Note: the PDK is modified. The flow below ran on ASAP7 with modified .lib files, in which the cells' delays, pin capacitances and power were randomly rescaled. The results are therefore not those of the original ASAP7. The other PDK files (.lef, .gds, wire RC) are unchanged.

--- src/rtl/fifo_flagged_if.sv ---
// Bus bundle for fifo_flagged: producer/consumer request lines plus the
// FIFO's occupancy and error status, shared by the FIFO and whoever drives it.
interface fifo_flagged_if #(
   parameter int word_bits  = 8,
   parameter int depth_bits = 3
);
   logic [word_bits-1:0]  data_in;
   logic                  write_in;
   logic                  read_in;
   logic                  flush_in;
   logic                  err_clr_in;
   logic [word_bits-1:0]  data_out;
   logic                  empty_out;
   logic                  full_out;
   logic                  almost_empty_out;
   logic                  almost_full_out;
   logic [depth_bits:0]   level_out;
   logic                  overflow_out;
   logic                  underflow_out;

   // Handshake: there is no separate ready line. A write is taken when
   // write_in & (~full_out | read_in); a read is taken when read_in & ~empty_out.
   // Requests outside those windows are dropped and latch overflow/underflow.
   modport master (
      output data_in, write_in, read_in, flush_in, err_clr_in,
      input  data_out, empty_out, full_out, almost_empty_out, almost_full_out,
             level_out, overflow_out, underflow_out
   );

   modport slave (
      input  data_in, write_in, read_in, flush_in, err_clr_in,
      output data_out, empty_out, full_out, almost_empty_out, almost_full_out,
             level_out, overflow_out, underflow_out
   );
endinterface

--- src/rtl/fifo_flagged.sv ---
// Single-clock show-ahead FIFO with occupancy level, almost-full/almost-empty
// thresholds, synchronous flush and sticky overflow/underflow flags.
module fifo_flagged #(
   parameter int word_bits    = 8,
   parameter int depth_bits   = 3,
   parameter int afull_level  = (1 << depth_bits) - 1,
   parameter int aempty_level = 1
) (
   input  logic          clk_in,
   input  logic          rst_n_in,
   fifo_flagged_if.slave bus
);
   localparam int depth = 1 << depth_bits;
   localparam int lvl_w = depth_bits + 1;
   localparam logic [lvl_w-1:0]      depth_lvl  = lvl_w'(depth);
   localparam logic [lvl_w-1:0]      afull_lvl  = lvl_w'(afull_level);
   localparam logic [lvl_w-1:0]      aempty_lvl = lvl_w'(aempty_level);
   localparam logic [lvl_w-1:0]      lvl_one    = lvl_w'(1);
   localparam logic [depth_bits-1:0] ptr_one    = depth_bits'(1);

   logic [word_bits-1:0]  mem_q [depth];
   logic [word_bits-1:0]  mem_d [depth];
   logic [depth_bits-1:0] wr_ptr_q, wr_ptr_d;
   logic [depth_bits-1:0] rd_ptr_q, rd_ptr_d;
   logic [lvl_w-1:0]      level_q, level_d;
   logic                  overflow_q, overflow_d;
   logic                  underflow_q, underflow_d;
   logic                  is_empty, is_full, wr_ok, rd_ok;

   always_comb begin
      is_empty    = (level_q == '0);
      is_full     = (level_q == depth_lvl);
      // A read on a full FIFO frees the slot the concurrent write lands in.
      wr_ok       = bus.write_in & (~is_full | bus.read_in);
      rd_ok       = bus.read_in & ~is_empty;
      mem_d       = mem_q;
      wr_ptr_d    = wr_ptr_q;
      rd_ptr_d    = rd_ptr_q;
      level_d     = level_q;
      overflow_d  = overflow_q;
      underflow_d = underflow_q;
      if (bus.flush_in) begin
         wr_ptr_d = '0;
         rd_ptr_d = '0;
         level_d  = '0;
      end else begin
         if (wr_ok) begin
            mem_d[wr_ptr_q] = bus.data_in;
            wr_ptr_d        = wr_ptr_q + ptr_one;
         end
         if (rd_ok) rd_ptr_d = rd_ptr_q + ptr_one;
         if (wr_ok & ~rd_ok)      level_d = level_q + lvl_one;
         else if (rd_ok & ~wr_ok) level_d = level_q - lvl_one;
         // Clear first so a coincident set condition wins.
         if (bus.err_clr_in) begin
            overflow_d  = 1'b0;
            underflow_d = 1'b0;
         end
         if (bus.write_in & is_full & ~bus.read_in) overflow_d  = 1'b1;
         if (bus.read_in & is_empty)                underflow_d = 1'b1;
      end
   end

   always_ff @(posedge clk_in) begin
      if (!rst_n_in) begin
         wr_ptr_q    <= '0;
         rd_ptr_q    <= '0;
         level_q     <= '0;
         overflow_q  <= 1'b0;
         underflow_q <= 1'b0;
      end else begin
         wr_ptr_q    <= wr_ptr_d;
         rd_ptr_q    <= rd_ptr_d;
         level_q     <= level_d;
         overflow_q  <= overflow_d;
         underflow_q <= underflow_d;
      end
   end

   // Storage is deliberately left uninitialised by reset.
   always_ff @(posedge clk_in) begin
      if (rst_n_in) mem_q <= mem_d;
   end

   assign bus.data_out         = mem_q[rd_ptr_q];
   assign bus.empty_out        = is_empty;
   assign bus.full_out         = is_full;
   assign bus.almost_empty_out = (level_q <= aempty_lvl);
   assign bus.almost_full_out  = (level_q >= afull_lvl);
   assign bus.level_out        = level_q;
   assign bus.overflow_out     = overflow_q;
   assign bus.underflow_out    = underflow_q;
endmodule

--- src/flat_wrapper.sv ---
// flat-port wrapper written by rule: the top's interface ports become plain ports
module fifo_flagged_flat 
#(
   parameter int word_bits    = 8,
   parameter int depth_bits   = 3,
   parameter int afull_level  = (1 << depth_bits) - 1,
   parameter int aempty_level = 1
)
  (clk_in, rst_n_in, bus_data_in, bus_write_in, bus_read_in, bus_flush_in, bus_err_clr_in, bus_data_out, bus_empty_out, bus_full_out, bus_almost_empty_out, bus_almost_full_out, bus_level_out, bus_overflow_out, bus_underflow_out);
  fifo_flagged_if #(.word_bits(word_bits), .depth_bits(depth_bits)) bus_i ();
  input  logic clk_in;
  input  logic rst_n_in;
  input wire logic [$bits(bus_i.data_in)-1:0] bus_data_in;
  input wire logic [$bits(bus_i.write_in)-1:0] bus_write_in;
  input wire logic [$bits(bus_i.read_in)-1:0] bus_read_in;
  input wire logic [$bits(bus_i.flush_in)-1:0] bus_flush_in;
  input wire logic [$bits(bus_i.err_clr_in)-1:0] bus_err_clr_in;
  output wire logic [$bits(bus_i.data_out)-1:0] bus_data_out;
  output wire logic [$bits(bus_i.empty_out)-1:0] bus_empty_out;
  output wire logic [$bits(bus_i.full_out)-1:0] bus_full_out;
  output wire logic [$bits(bus_i.almost_empty_out)-1:0] bus_almost_empty_out;
  output wire logic [$bits(bus_i.almost_full_out)-1:0] bus_almost_full_out;
  output wire logic [$bits(bus_i.level_out)-1:0] bus_level_out;
  output wire logic [$bits(bus_i.overflow_out)-1:0] bus_overflow_out;
  output wire logic [$bits(bus_i.underflow_out)-1:0] bus_underflow_out;
  assign bus_i.data_in = bus_data_in;
  assign bus_i.write_in = bus_write_in;
  assign bus_i.read_in = bus_read_in;
  assign bus_i.flush_in = bus_flush_in;
  assign bus_i.err_clr_in = bus_err_clr_in;
  assign bus_data_out = bus_i.data_out;
  assign bus_empty_out = bus_i.empty_out;
  assign bus_full_out = bus_i.full_out;
  assign bus_almost_empty_out = bus_i.almost_empty_out;
  assign bus_almost_full_out = bus_i.almost_full_out;
  assign bus_level_out = bus_i.level_out;
  assign bus_overflow_out = bus_i.overflow_out;
  assign bus_underflow_out = bus_i.underflow_out;
  fifo_flagged #(.word_bits(word_bits), .depth_bits(depth_bits), .afull_level(afull_level), .aempty_level(aempty_level)) u_core (.clk_in(clk_in), .rst_n_in(rst_n_in), .bus(bus_i));
endmodule
--- config.mk ---
export PLATFORM = asap7
export DESIGN_NAME = fifo_flagged_flat
export DESIGN_NICKNAME = d
export VERILOG_FILES = /design/src/rtl/fifo_flagged_if.sv /design/src/rtl/fifo_flagged.sv /design/src/flat_wrapper.sv
export SDC_FILE = /design/constraint.sdc
export NUM_CORES = 1
export LEC_CHECK = 0
export ABC_AREA = 1
export ABC_CLOCK_PERIOD_IN_PS = 180
export BUFFER_PORTS_ARGS = -buffer_cell BUFx2_ASAP7_75t_R
export CAP_MARGIN = 20
export CORE_AREA = 1.2 1.2 12.5 12.7
export CORNER = TC
export CTS_BUF_LIST = BUFx4_ASAP7_75t_R BUFx8_ASAP7_75t_R
export DETAILED_ROUTE_END_ITERATION = 7
export DIE_AREA = 0 0 13.7 13.9
export HOLD_SLACK_MARGIN = 3.0
export PLACE_DENSITY = 0.85
export SETUP_SLACK_MARGIN = 2.0
export SLEW_MARGIN = 25
export SYNTH_ARGS = -nofsm -noshare
export SYNTH_HDL_FRONTEND = slang
export SYNTH_SLANG_ARGS = --single-unit
export TC_NLDM_LIB_FILES = /design/modified/asap7sc7p5t_AO_RVT_TT_nldm_211120.lib /design/modified/asap7sc7p5t_INVBUF_RVT_TT_nldm_220122.lib /design/modified/asap7sc7p5t_OA_RVT_TT_nldm_211120.lib /design/modified/asap7sc7p5t_SIMPLE_RVT_TT_nldm_211120.lib /design/modified/asap7sc7p5t_SEQ_RVT_TT_nldm_220123.lib
--- constraint.sdc ---
# times in ps, capacitances in fF
create_clock -name clk_in -period 180 [get_ports clk_in]
set_input_delay 45 -clock clk_in [delete_from_list [all_inputs] [get_ports clk_in]]
set_output_delay 45 -clock clk_in [all_outputs]
set_load 5 [all_outputs]
--- asap7_excerpts/config.mk ---
# Excerpt of asap7/config.mk
# The design's config.mk overrides what is set with ?=.
export DONT_USE_CELLS          = *x1p*_ASAP7* *xp*_ASAP7*
export DONT_USE_CELLS          += SDF* ICG*
export MIN_ROUTING_LAYER       ?= M2
export MIN_CLK_ROUTING_LAYER   ?= M4
export MAX_ROUTING_LAYER       ?= M7
--- asap7_excerpts/tech.lef ---
# Excerpt of asap7/lef/asap7_tech_1x_201209.lef
LAYER M2
  TYPE ROUTING ;
  DIRECTION HORIZONTAL ;
  WIDTH 0.018 ;
  PITCH 0.045 0.036 ;
END M2
LAYER M3
  TYPE ROUTING ;
  DIRECTION VERTICAL ;
  PITCH 0.036 ;
  WIDTH 0.018 ;
END M3
LAYER M4
  TYPE ROUTING ;
  DIRECTION HORIZONTAL ;
  PITCH 0.048 ;
  WIDTH 0.024 ;
END M4
LAYER M5
  TYPE ROUTING ;
  DIRECTION VERTICAL ;
  PITCH 0.048 ;
  WIDTH 0.024 ;
END M5
LAYER M6
  TYPE ROUTING ;
  DIRECTION HORIZONTAL ;
  PITCH 0.064 ;
  WIDTH 0.032 ;
END M6
LAYER M7
  TYPE ROUTING ;
  DIRECTION VERTICAL ;
  PITCH 0.064 ;
  WIDTH 0.032 ;
  TYPE ROUTING ;
  DIRECTION VERTICAL ;
END M7
# Excerpt of asap7/lef/asap7sc7p5t_28_R_1x_220121a.lef
SITE asap7sc7p5t
  CLASS CORE ;
  SIZE 0.054 BY 0.270 ;
END asap7sc7p5t
--- asap7_excerpts/setRC.tcl ---
# Excerpt of asap7/setRC.tcl
# kohm/um and fF/um, for estimates until the routed wires are extracted.
set_layer_rc -layer M2 -resistance 4.62311E-02 -capacitance 1.84542E-01
set_layer_rc -layer M3 -resistance 3.63251E-02 -capacitance 1.53955E-01
set_layer_rc -layer M4 -resistance 2.03083E-02 -capacitance 1.89434E-01
set_layer_rc -layer M5 -resistance 1.93005E-02 -capacitance 1.71593E-01
set_layer_rc -layer M6 -resistance 1.18619E-02 -capacitance 1.76146E-01
set_layer_rc -layer M7 -resistance 1.25311E-02 -capacitance 1.47030E-01
set_wire_rc -signal -resistance 3.23151E-02 -capacitance 1.73323E-01
set_wire_rc -clock -resistance 5.13971E-02 -capacitance 1.44549E-01
--- asap7_excerpts/modified/cells.lib ---
/* modified .lib (not the original values) */
/* An excerpt, not the whole library; the values are the modified ones that the flow read. It holds,
   for a selection of cell families, the type with the most total area after synthesis of the first
   run. It also covers part of the worst setup path after layout of the first run. Delay tables are
   given for some arcs of that path, cut to the rows and columns near its slews and loads. Where
   several tables fit an arc's edges, the slowest sets its delay; tables that set no delay on this
   path are left out. The other tables are samples, cut to their first index points. All files have
   the units and conditions of the first. Everything else is left out. */
/* /design/modified/asap7sc7p5t_AO_RVT_TT_nldm_211120.lib (modified) */
library (asap7sc7p5t_AO_RVT_TT_nldm_211120) {
  delay_model : table_lookup;
  capacitive_load_unit (1,ff);
  leakage_power_unit : "1pW";
  time_unit : "1ps";
  voltage_unit : "1V";
  nom_voltage : 0.7;
  lu_table_template (delay_template_7x7_x1) {
    variable_1 : input_net_transition;
    variable_2 : total_output_net_capacitance;
  }
  cell (AO21x1_ASAP7_75t_R) {
    area : 0.08748;
    leakage_power () {
      value : 234.173;
    }
    pin (Y) {
      direction : output;
      function : "(A1 * A2) + (B)";
      timing () {
        related_pin : "B";
        timing_sense : positive_unate;
        timing_type : combinational;
        when : "(!A1 * A2)";
        cell_fall (delay_template_7x7_x1) {
          index_1 ("5, 10");
          index_2 ("0.72, 1.44");
          values ( \
            "16.8561, 19.3276", \
            "17.8673, 20.339" \
          );
        }
      }
    }
    pin (A1) {
      direction : input;
      capacitance : 0.472621;
    }
    pin (A2) {
      direction : input;
      capacitance : 0.484517;
    }
    pin (B) {
      direction : input;
      capacitance : 0.485126;
    }
  }
}
/* /design/modified/asap7sc7p5t_INVBUF_RVT_TT_nldm_220122.lib (modified) */
library (asap7sc7p5t_INVBUF_RVT_TT_nldm_211120) {
  lu_table_template (delay_template_7x7_x1) {
    variable_1 : input_net_transition;
    variable_2 : total_output_net_capacitance;
  }
  power_lut_template (power_template_7x7_x1) {
    variable_1 : input_transition_time;
    variable_2 : total_output_net_capacitance;
  }
  cell (BUFx10_ASAP7_75t_R) {
    area : 0.20412;
    pin (Y) {
      direction : output;
      function : "A";
      timing () {
        related_pin : "A";
        timing_sense : positive_unate;
        timing_type : combinational;
        cell_fall (delay_template_7x7_x1) {
          index_1 ("10, 20, 40, 80");
          index_2 ("5.76, 11.52");
          values ( \
            "15.7766, 17.7473", \
            "18.209, 20.1922", \
            "22.9029, 24.9026", \
            "30.022, 32.2032" \
          );
        }
      }
    }
    pin (A) {
      direction : input;
      capacitance : 1.06211;
    }
  }
  cell (BUFx2_ASAP7_75t_R) {
    area : 0.0729;
    leakage_power () {
      value : 338.336;
    }
    pin (Y) {
      direction : output;
      function : "A";
    }
    pin (A) {
      direction : input;
      capacitance : 0.470166;
    }
  }
  cell (INVx1_ASAP7_75t_R) {
    area : 0.04374;
    leakage_power () {
      value : 110.503;
    }
    pin (Y) {
      direction : output;
      function : "!A";
      timing () {
        related_pin : "A";
        timing_sense : negative_unate;
        timing_type : combinational;
        cell_rise (delay_template_7x7_x1) {
          index_1 ("5, 10");
          index_2 ("0.72, 1.44, 2.88");
          values ( \
            "4.62779, 6.59364, 10.4356", \
            "5.82857, 7.78265, 11.5996" \
          );
        }
      }
      internal_power () {
        related_pin : "A";
        rise_power (power_template_7x7_x1) {
          index_1 ("5, 10, 20");
          index_2 ("0.72, 1.44, 2.88");
          values ( \
            "0.137381, 0.140975, 0.143404", \
            "0.131348, 0.134739, 0.135777", \
            "0.129232, 0.131376, 0.135637" \
          );
        }
      }
    }
    pin (A) {
      direction : input;
      capacitance : 0.570334;
    }
  }
}
/* /design/modified/asap7sc7p5t_OA_RVT_TT_nldm_211120.lib (modified) */
library (asap7sc7p5t_OA_RVT_TT_nldm_211120) {
  lu_table_template (delay_template_7x7_x1) {
    variable_1 : input_net_transition;
    variable_2 : total_output_net_capacitance;
  }
  cell (OAI21x1_ASAP7_75t_R) {
    area : 0.11664;
    leakage_power () {
      value : 187.714;
    }
    pin (Y) {
      direction : output;
      function : "(!A1 * !A2) + (!B)";
      timing () {
        related_pin : "A1";
        timing_sense : negative_unate;
        timing_type : combinational;
        cell_rise (delay_template_7x7_x1) {
          index_1 ("5, 10");
          index_2 ("0.72, 1.44");
          values ( \
            "7.54207, 9.62242", \
            "8.64948, 10.7507" \
          );
        }
      }
    }
    pin (A1) {
      direction : input;
      capacitance : 1.02341;
    }
    pin (A2) {
      direction : input;
      capacitance : 0.876297;
    }
    pin (B) {
      direction : input;
      capacitance : 1.15063;
    }
  }
}
/* /design/modified/asap7sc7p5t_SIMPLE_RVT_TT_nldm_211120.lib (modified) */
library (asap7sc7p5t_SIMPLE_RVT_TT_nldm_211120) {
  lu_table_template (delay_template_7x7_x1) {
    variable_1 : input_net_transition;
    variable_2 : total_output_net_capacitance;
  }
  power_lut_template (power_template_7x7_x1) {
    variable_1 : input_transition_time;
    variable_2 : total_output_net_capacitance;
  }
  cell (AND2x4_ASAP7_75t_R) {
    area : 0.1458;
    leakage_power () {
      value : 587.163;
    }
    pin (Y) {
      direction : output;
      function : "(A * B)";
      timing () {
        related_pin : "A";
        timing_sense : positive_unate;
        timing_type : combinational;
        cell_rise (delay_template_7x7_x1) {
          index_1 ("5, 10, 20");
          index_2 ("2.88, 5.76, 11.52");
          values ( \
            "10.4837, 12.4598, 15.9117", \
            "11.1498, 13.1299, 16.5818", \
            "12.3968, 14.3691, 17.8253" \
          );
        }
      }
    }
    pin (A) {
      direction : input;
      capacitance : 0.756887;
    }
    pin (B) {
      direction : input;
      capacitance : 0.729949;
    }
  }
  cell (NAND2x1_ASAP7_75t_R) {
    area : 0.08748;
    leakage_power () {
      value : 160.574;
    }
    pin (Y) {
      direction : output;
      function : "(!A) + (!B)";
      timing () {
        related_pin : "B";
        timing_sense : negative_unate;
        timing_type : combinational;
        cell_rise (delay_template_7x7_x1) {
          index_1 ("5, 10, 20");
          index_2 ("0.72, 1.44");
          values ( \
            "4.04112, 5.51165", \
            "4.87776, 6.32093", \
            "6.38803, 8.05435" \
          );
        }
      }
      internal_power () {
        related_pin : "B";
        rise_power (power_template_7x7_x1) {
          index_1 ("5, 10, 20");
          index_2 ("0.72, 1.44, 2.88");
          values ( \
            "0.317988, 0.330637, 0.340882", \
            "0.305478, 0.315388, 0.326852", \
            "0.293102, 0.300643, 0.312066" \
          );
        }
      }
    }
    pin (A) {
      direction : input;
      capacitance : 0.861459;
    }
    pin (B) {
      direction : input;
      capacitance : 0.861588;
    }
  }
  cell (NOR2x1_ASAP7_75t_R) {
    area : 0.08748;
    leakage_power () {
      value : 156.74;
    }
    pin (Y) {
      direction : output;
      function : "(!A * !B)";
      timing () {
        related_pin : "A";
        timing_sense : negative_unate;
        timing_type : combinational;
        cell_rise (delay_template_7x7_x1) {
          index_1 ("5, 10, 20");
          index_2 ("0.72, 1.44");
          values ( \
            "7.88173, 10.2644", \
            "9.15863, 11.5601", \
            "11.186, 13.8582" \
          );
        }
      }
    }
    pin (A) {
      direction : input;
      capacitance : 0.811102;
    }
    pin (B) {
      direction : input;
      capacitance : 0.823916;
    }
  }
  cell (OR3x1_ASAP7_75t_R) {
    area : 0.08748;
    leakage_power () {
      value : 143.24;
    }
    pin (Y) {
      direction : output;
      function : "(A) + (B) + (C)";
      timing () {
        related_pin : "A";
        timing_sense : positive_unate;
        timing_type : combinational;
        cell_rise (delay_template_7x7_x1) {
          index_1 ("5, 10, 20");
          index_2 ("0.72, 1.44");
          values ( \
            "6.91844, 8.5098", \
            "7.78981, 9.37815", \
            "9.28481, 10.877" \
          );
        }
      }
    }
    pin (A) {
      direction : input;
      capacitance : 0.496868;
    }
    pin (B) {
      direction : input;
      capacitance : 0.464572;
    }
    pin (C) {
      direction : input;
      capacitance : 0.464812;
    }
  }
  cell (XOR2x2_ASAP7_75t_R) {
    area : 0.16038;
    leakage_power () {
      value : 571.915;
    }
    pin (Y) {
      direction : output;
      function : "(A * !B) + (!A * B)";
      timing () {
        related_pin : "A";
        timing_sense : positive_unate;
        timing_type : combinational;
        when : "!B";
        cell_rise (delay_template_7x7_x1) {
          index_1 ("5, 10");
          index_2 ("1.44, 2.88, 5.76");
          values ( \
            "16.5741, 19.385, 24.2024", \
            "17.442, 20.251, 25.0683" \
          );
        }
      }
    }
    pin (A) {
      direction : input;
      capacitance : 0.727461;
    }
    pin (B) {
      direction : input;
      capacitance : 0.767904;
    }
  }
}
/* /design/modified/asap7sc7p5t_SEQ_RVT_TT_nldm_220123.lib (modified) */
library (asap7sc7p5t_SEQ_RVT_TT_nldm_220123) {
  lu_table_template (delay_template_7x7) {
    variable_1 : input_net_transition;
    variable_2 : total_output_net_capacitance;
  }
  power_lut_template (passive_power_template_7x1) {
    variable_1 : input_transition_time;
  }
  cell (DFFHQNx1_ASAP7_75t_R) {
    area : 0.2916;
    leakage_power () {
      value : 572.045;
    }
    pin (QN) {
      direction : output;
      function : "IQN";
    }
    pin (CLK) {
      direction : input;
      capacitance : 0.493725;
      internal_power () {
        when : "(!D * !QN)";
        fall_power (passive_power_template_7x1) {
          index_1 ("5, 10, 20");
          values ( \
            "0.768942, 0.764343, 0.756438" \
          );
        }
      }
    }
    pin (D) {
      direction : input;
      capacitance : 0.581175;
    }
    ff (IQN,IQNN) {
      clocked_on : "CLK";
      next_state : "!D";
    }
  }
  cell (DFFHQNx2_ASAP7_75t_R) {
    area : 0.30618;
    pin (QN) {
      direction : output;
      function : "IQN";
      timing () {
        related_pin : "CLK";
        timing_sense : non_unate;
        timing_type : rising_edge;
        cell_fall (delay_template_7x7) {
          index_1 ("5, 10, 20");
          index_2 ("5.76, 11.52");
          values ( \
            "45.6049, 54.2531", \
            "46.7069, 55.3561", \
            "48.7903, 57.44" \
          );
        }
      }
    }
    pin (CLK) {
      direction : input;
      capacitance : 0.493853;
    }
    pin (D) {
      direction : input;
      capacitance : 0.58139;
    }
    ff (IQN,IQNN) {
      clocked_on : "CLK";
      next_state : "!D";
    }
  }
}
The following results are with the modified .lib, not the original.
The excerpt's cells in the synthesized netlist of the first run
cells by type
  library cell                   number  area (µm²)
  DFFHQNx1                       76      22.162
  NAND2x1                        215     18.808
  INVx1                          87      3.805
  AO21x1                         41      3.587
  AND2x4                         21      3.062
  OR3x1                          30      2.624
  OAI21x1                        14      1.633
  BUFx2                          20      1.458
  XOR2x2                         3       0.481
  NOR2x1                         3       0.262
  types not in the excerpt (19)  81      10.541
  total                          591     68.424

Cell delays on the worst setup path of the routed design of the first run
With extracted wires. A load is pins plus wire; the timer also models wire resistance, so a delay can differ from the table's value at that load.

launch
  path kind = register to output
  clock arrival at the launching flip-flop = 41.1 ps

arcs
  library cell  timing arc  edge in and out  input wire delay (ps)  input slew (ps)  fanout  output load (fF)  arc delay (ps)
  DFFHQNx2      CLK->QN     rise->fall       0.0                    17.1             5       6.42              49.0
  BUFx10        A->Y        fall->fall       0.3                    27.6             7       5.26              19.5
  AO21x1        A1->Y       fall->fall       1.4                    8.7              1       0.57              16.3
  AO21x1        B->Y        fall->fall       0.0                    7.1              1       0.96              18.1
  NAND2x1       B->Y        fall->rise       0.1                    9.3              1       0.95              5.2
  NAND2x1       B->Y        rise->fall       0.1                    7.6              1       0.86              3.7
  NAND2x1       A->Y        fall->rise       0.1                    5.0              1       1.28              6.0
  BUFx3         A->Y        rise->rise       0.2                    8.6              1       5.21              14.7

end of the path
  arrival time = 176.6 ps
  required time = 135.0 ps
  setup slack = -41.6 ps

The following results are with the modified .lib, not the original.
==> metrics.cfg, run 1 <==
[pwr]
power_uw = 1320
power_leakage_uw = 0.156
combPwrFrac_pct = 19.9
power_frac_clock_pct = 23.5
switchingPower_uw = 322
p_int_uw = 999
vdd_drop_max_v = 0.0142
swShare_pct = 24.4
power_frac_seq_pct = 56.6
power_density_nw_per_um2 = 17600

[synth]
ys_top_cells_by_count = NAND2x1, INVx1, DFFHQNx1
synth_area_leaders = DFFHQNx1, NAND2x1, NAND2x2
synthCells = 591
yosys.area.top_type = DFFHQNx1
synth_fp_nets = 605
synthFlopType = DFFHQNx1
yosysSeqAreaShare_pct = 32.4
avgSynthCellArea_sq_um = 0.116
async_reset_ff_share_pct = 0
ys_ff_latch = 76
ys_types = 29
synth_warnings = 1
synth_top_area_share_pct = 32.4
synth.most_common_cell = NAND2x1
synth.cell_area_sq_um = 68.4

[sta]
maxSlewViolCount = 0
rsz0062_at_grt = true
finalSetupViolations = 8
finalHoldViolCount = 0
hold_slack_ps = 17.2
post-route-min-period_ps = 222
finalCritPeriodShare_pct = 123
worst_slack_ps = -41.6
fmax_mhz = 4510
max-slew-margin-rel_pct = 77.3
tightest_slew_ps = 72.7
finClkSkew_ps = 2.60

[critical_path]
crit_arrival_ps = 177
reg2reg_depth = 8
path_class = register to primary output
crit_path_end_kind = primary output
startpoint_type = register
required_ps = 135
path_max_fanout = 7

[placed_design]
numPortBuffers = 31
place.gp.congestion = 0.555
post-dp-hpwl_microns = 925
place_inst = 691
place_ws_ps = 4.94

[finish]
multi_input_area_sq_um = 38.7
utilization_pct = 59.0
drive_above_1_share_pct = 23.1
fill_cells = 627
diodes = 0
seqCellArea_sq_um = 22.2
final_nets = 642
final_cell_count_no_fill = 717
area_growth_pct = 9.80

[route]
routed.top_layer = M5
dr.pass1.iters = 2
dr_total_vias = 4517
routedWlPerCell_microns = 1.72
drt_iter0_markers = 66
drt_wl_total_microns = 1240
drc = 0
m2_length_microns = 446
m4_length_microns = 98
viasPerCell = 6.30
postRouteAntennaNets = 0
route.m3.wl_microns = 672

[global_routing]
grt_pass1_vias = 4320
grt_pass1_wl_microns = 2000
gr-total-overflow = 0
grt_max_degree = 18
grt_use_total_pct = 8.06

[floorplan]
start_util_pct = 53.7
io_pins = 32
die_area_sq_um = 190
die_y_microns = 13.9
die_w_microns = 13.7
num_rows = 42
coreArea_sq_um = 127

[cts]
path_clk_slew_ps = 17
clockBufferDepth = 2
clkSinkCount = 76
numCtsBuffers = 9
ctsHoldBuffers = 0
clk_latency_ps = 41
root_buffer = BUFx4
cts_tree = done
htreeDepth = 3

[hold_path]
hp-class = primary input to register
whs_path_depth = 3

[outcome]
violations = setup timing
status = finished with violations

[flow_run]
maxCapViolations = 0

-- per-stage QoR --
stage | TNS [ps] | cell area, sq um
CTS | -313 | 74.7
global route | -356 | 75.1
detailed placement | 0 | 72.0
finish | -317 | 75.1
global placement | 0 | 72.0
floorplan | 0 | 68.4
-- repair_timing --
| action | CTS | global route |
|---|---|---|
| resized for setup | 22 | 7 |
| cloned | 3 | 0 |
| setup buffers | 4 | 3 |
| pin swaps | 6 | 1 |
| endpoints found under the setup margin | 11 | 11 |
-- final cells by class --
type / instances / area share, %
sequential: 76 / 29.5
timing repair buffer: 58 / 7.51
multi-input combinational: 388 / 51.6
inverter: 95 / 6.19
clock buffer: 10 / 1.36
tap: 84 / 3.26
clock inverter: 6 / 0.602
-- path summary, 6_finish.rpt --
path | from | end | slack (ps)
max reg2reg | u_core.bus.level_out[0] | u_core.wr_ptr_q[0] | 23
max | u_core.rd_ptr_q[0] | bus_data_out[5] | -42
min reg2reg | u_core.mem_q[15] | u_core.mem_q[15] | 36
min | rst_n_in | u_core.bus.overflow_out | 17
-- routing by layer --
metal	vias to the layer above	track usage [%]
M1	1840	-
M2	2431	16.8
M3	211	18.2
M4	35	2.39
M5	0	1.39
M6	0	0
M7	-	0
-- cell usage in the layout, fill, tap and decap left out, types with 3 or more instances in the layout --
cell,n
BUFx6f,11
DFFHQNx1,75
XOR2x2,3
AND2x4,21
INVx2,5
BUFx4f,4
NAND2x1,215
AND3x1,7
BUFx3,21
AOI21x1,3
INVx1,84
BUFx4,10
AND2x2,5
INVx3,7
NAND3x1,11
NAND2x2,27
AO21x1,41
BUFx2,21
NOR2x1,3
INVx8,3
OAI21x1,14
OR3x1,30
-- power groups by stage --
| stage | clock network (uW) | registers [uW] | logic [uW] |
|---|---|---|---|
| finish | 311 | 748 | 263 |
| global route | 325 | 748 | 272 |
| CTS | 312 | 748 | 262 |
| detailed placement | 0 | 770 | 246 |
| global placement | 0 | 770 | 244 |
| floorplan | 0 | 767 | 214 |
-- sequential cells by signal, summed over array words and instances, names as in the netlist --
register                  cells
u_core.bus.overflow_out       1
u_core.bus.underflow_out      1
u_core.mem_q                 64
u_core.bus.level_out          4
u_core.rd_ptr_q               3
u_core.wr_ptr_q               3
-- logic make-up (layout without fill, tap and decap cells) --
| kind of cell | after synthesis | after routing | share of synthesized area, % |
|---|---|---|---|
| buffers and inverters | 127 | 169 | 11.0 |
| AOI/OAI and AO/OA | 63 | 63 | 9.16 |
| and+or+nand+nor | 322 | 322 | 46.8 |
| xor gates and xnor gates | 3 | 3 | 0.703 |
| DFF | 76 | 76 | 32.4 |
-- critical path, cell delays in order (launching register included) --
cell and delay [ps]:
DFFHQNx2 49, BUFx10 20, AO21x1 16, AO21x1 18, NAND2x1 5, NAND2x1 4, NAND2x1 6, BUFx3 15
No activity file was read; power rests on OpenSTA's default activity.
==> run 2: changes to the inputs <==
--- a/config.mk
+++ b/config.mk
@@ -5,17 +5,18 @@
 export SDC_FILE = /design/constraint.sdc
 export NUM_CORES = 1
 export LEC_CHECK = 0
-export ABC_AREA = 1
+export ABC_AREA = 0
 export ABC_CLOCK_PERIOD_IN_PS = 180
 export BUFFER_PORTS_ARGS = -buffer_cell BUFx2_ASAP7_75t_R
 export CAP_MARGIN = 20
-export CORE_AREA = 1.2 1.2 12.5 12.7
+export CORE_AREA = 1.2 1.2 10.8 11
 export CORNER = TC
 export CTS_BUF_LIST = BUFx4_ASAP7_75t_R BUFx8_ASAP7_75t_R
 export DETAILED_ROUTE_END_ITERATION = 7
-export DIE_AREA = 0 0 13.7 13.9
+export DIE_AREA = 0 0 12 12.2
+export GPL_TIMING_DRIVEN = 0
 export HOLD_SLACK_MARGIN = 3.0
-export PLACE_DENSITY = 0.85
+export PLACE_DENSITY = 0.94
 export SETUP_SLACK_MARGIN = 2.0
 export SLEW_MARGIN = 25
 export SYNTH_ARGS = -nofsm -noshare
The following results are with the modified .lib, not the original.
==> metrics.cfg, run 2 <==
[global_routing]
grt_use_total_pct = 9.13
grt_pass1_vias = 3672
grt_pass1_wl_microns = 1740
grt_max_degree = 13
gr-total-overflow = 0

[synth]
yosys.area.top_type = DFFHQNx1
ys_ff_latch = 76
synth_top_area_share_pct = 39.8
synth.most_common_cell = DFFHQNx1
ys_types = 29
synthCells = 436
synth_area_leaders = DFFHQNx1, NOR2x1, AO21x1
yosysSeqAreaShare_pct = 39.8
synth_fp_nets = 450
ys_top_cells_by_count = DFFHQNx1, NOR2x1, AO21x1
avgSynthCellArea_sq_um = 0.128
synth_warnings = 1
synthFlopType = DFFHQNx1
async_reset_ff_share_pct = 0
synth.cell_area_sq_um = 55.7

[route]
viasPerCell = 6.91
routedWlPerCell_microns = 1.94
drc = 0
dr_total_vias = 3895
drt_iter0_markers = 43
drt_wl_total_microns = 1090
postRouteAntennaNets = 0
dr.pass1.iters = 4

[finish]
utilization_pct = 71.1
largest_reg_flops = 64
layout_commonest_cell = DFFHQNx1
diodes = 0
drive_above_1_share_pct = 36.4
final_cell_mix = DFFHQNx1, NOR2x1, AO21x1
fin_area_sq_um = 64.2
final_nets = 504
largest_register = u_core.mem_q
area_growth_pct = 15.4

[sta]
worst_slack_ps = -46.1
rsz0062_at_grt = true
finClkSkew_ps = 2.51
tightest_slew_ps = 50.0
fmax_mhz = 4420
finalCritPeriodShare_pct = 126
post-route-min-period_ps = 226
finalSetupViolations = 8
maxSlewViolCount = 0
max-slew-margin-rel_pct = 84.4
finalHoldViolCount = 0

[outcome]
violations = setup timing
status = finished with violations

[flow_run]
maxCapViolations = 0

[cts]
path_clk_slew_ps = 16
clk_latency_ps = 41
clkSinkCount = 76
numCtsBuffers = 9
ctsHoldBuffers = 0
cts_tree = done
htreeDepth = 3
root_buffer = BUFx4
clockBufferDepth = 2

[floorplan]
coreArea_sq_um = 90.3
start_util_pct = 61.6
num_rows = 35
io_pins = 32
die_area_sq_um = 146
die_y_microns = 12.2
die_w_microns = 12

[critical_path]
crit_path_end_kind = primary output
startpoint_type = register
crit_arrival_ps = 181
required_ps = 135
path_max_fanout = 5
path_class = register to primary output

[placed_design]
place.gp.congestion = 0.589
numPortBuffers = 30
postPlaceCellArea_sq_um = 60.0
post-dp-hpwl_microns = 757

[hold_path]
hp-class = primary input to register

[pwr]
vdd_drop_max_v = 0.00686
power_uw = 1350
power_leakage_uw = 0.144
power_density_nw_per_um2 = 21000

-- run 2: changes by cell type after synthesis, sizes merged, moves of 10 or more --
cell and delta:
NAND2 -209, NOR2 +62, INV -53, AO21 +33
OA211 +27, OR3 -18, AND2 -16, NAND3 -11
OR2 +10
-- run 2: layout make-up --
| cell class | instances | area, sq um |
|---|---|---|
| fill | 428 | 26.1 |
| inverter | 42 | 1.91 |
| buffer | 35 | 3.94 |
| sequential | 76 | 22.2 |
| clock inverter | 5 | 0.423 |
| tap | 70 | 2.04 |
| clock buffer | 10 | 1.02 |
| multi-input combinational | 283 | 28.3 |
| timing repair buffer | 43 | 4.43 |
-- run 2: through the flow --
stage	setup TNS (ps)	std cells	hold WS (ps)	setup WS, ps
3_5_place_dp	-130	536	43.4	-21.2
6_report	-356	564	16.2	-46.1
2_1_floorplan	0	436	41.8	2.18
4_1_cts	-357	563	15.8	-45.9
3_3_place_gp	-118	536	43.5	-18.9
5_1_grt	-400	564	14.5	-51.7
-- run 2: cell families after synthesis --
group	count (synthesis)	share of synthesized area (%)
buffers and inverters	77	9.64
AND/OR/NAND/NOR	152	26.5
flip-flops	76	39.8
XOR/XNOR	4	1.18
AO/OA/AOI/OAI	127	22.8
-- run 2: what timing repair did --
action	in CTS	in global routing
resized for setup	45	9
gates cloned	1	0
hold endpoints to repair	0	0
setup buffers	11	1
setup endpoints to repair	10	13
pin swaps	0	1
-- run 2: critical path: stages (launching register included) --
cell      delay (ps)
DFFHQNx1          36
BUFx6f            14
BUFx12f           11
NAND2x1            4
OA211x2           24
AO21x1            19
OA21x2            18
BUFx6f            12
-- run 2: final timing paths --
kind                              end  depth (start not counted)  slack, ps                     from
min          u_core.bus.underflow_out                          2         16                 rst_n_in
min reg2reg          u_core.mem_q[18]                          2         43         u_core.mem_q[18]
max                   bus_data_out[0]                          7        -46       u_core.rd_ptr_q[1]
max reg2reg          u_core.mem_q[17]                          9          9  u_core.bus.level_out[1]
-- run 2: per-layer routing --
layer  vias to the layer above  track usage, %  share of wire (%)  wire length, microns
M7                           -               0                  0                     0
M6                           0               0               0.18                     2
M5                           3            2.87                2.8                    31
M4                          29            2.34                 12                   134
M3                         273            19.4                 51                   555
M2                        2039            19.6                 34                   367
M1                        1551               -                  -                     -
-- run 2: where the power goes --
part / internal, uW / switching [uW]
clock: 125 / 183
combinational: 166 / 102
sequential: 749 / 25.5
total: 1040 / 311
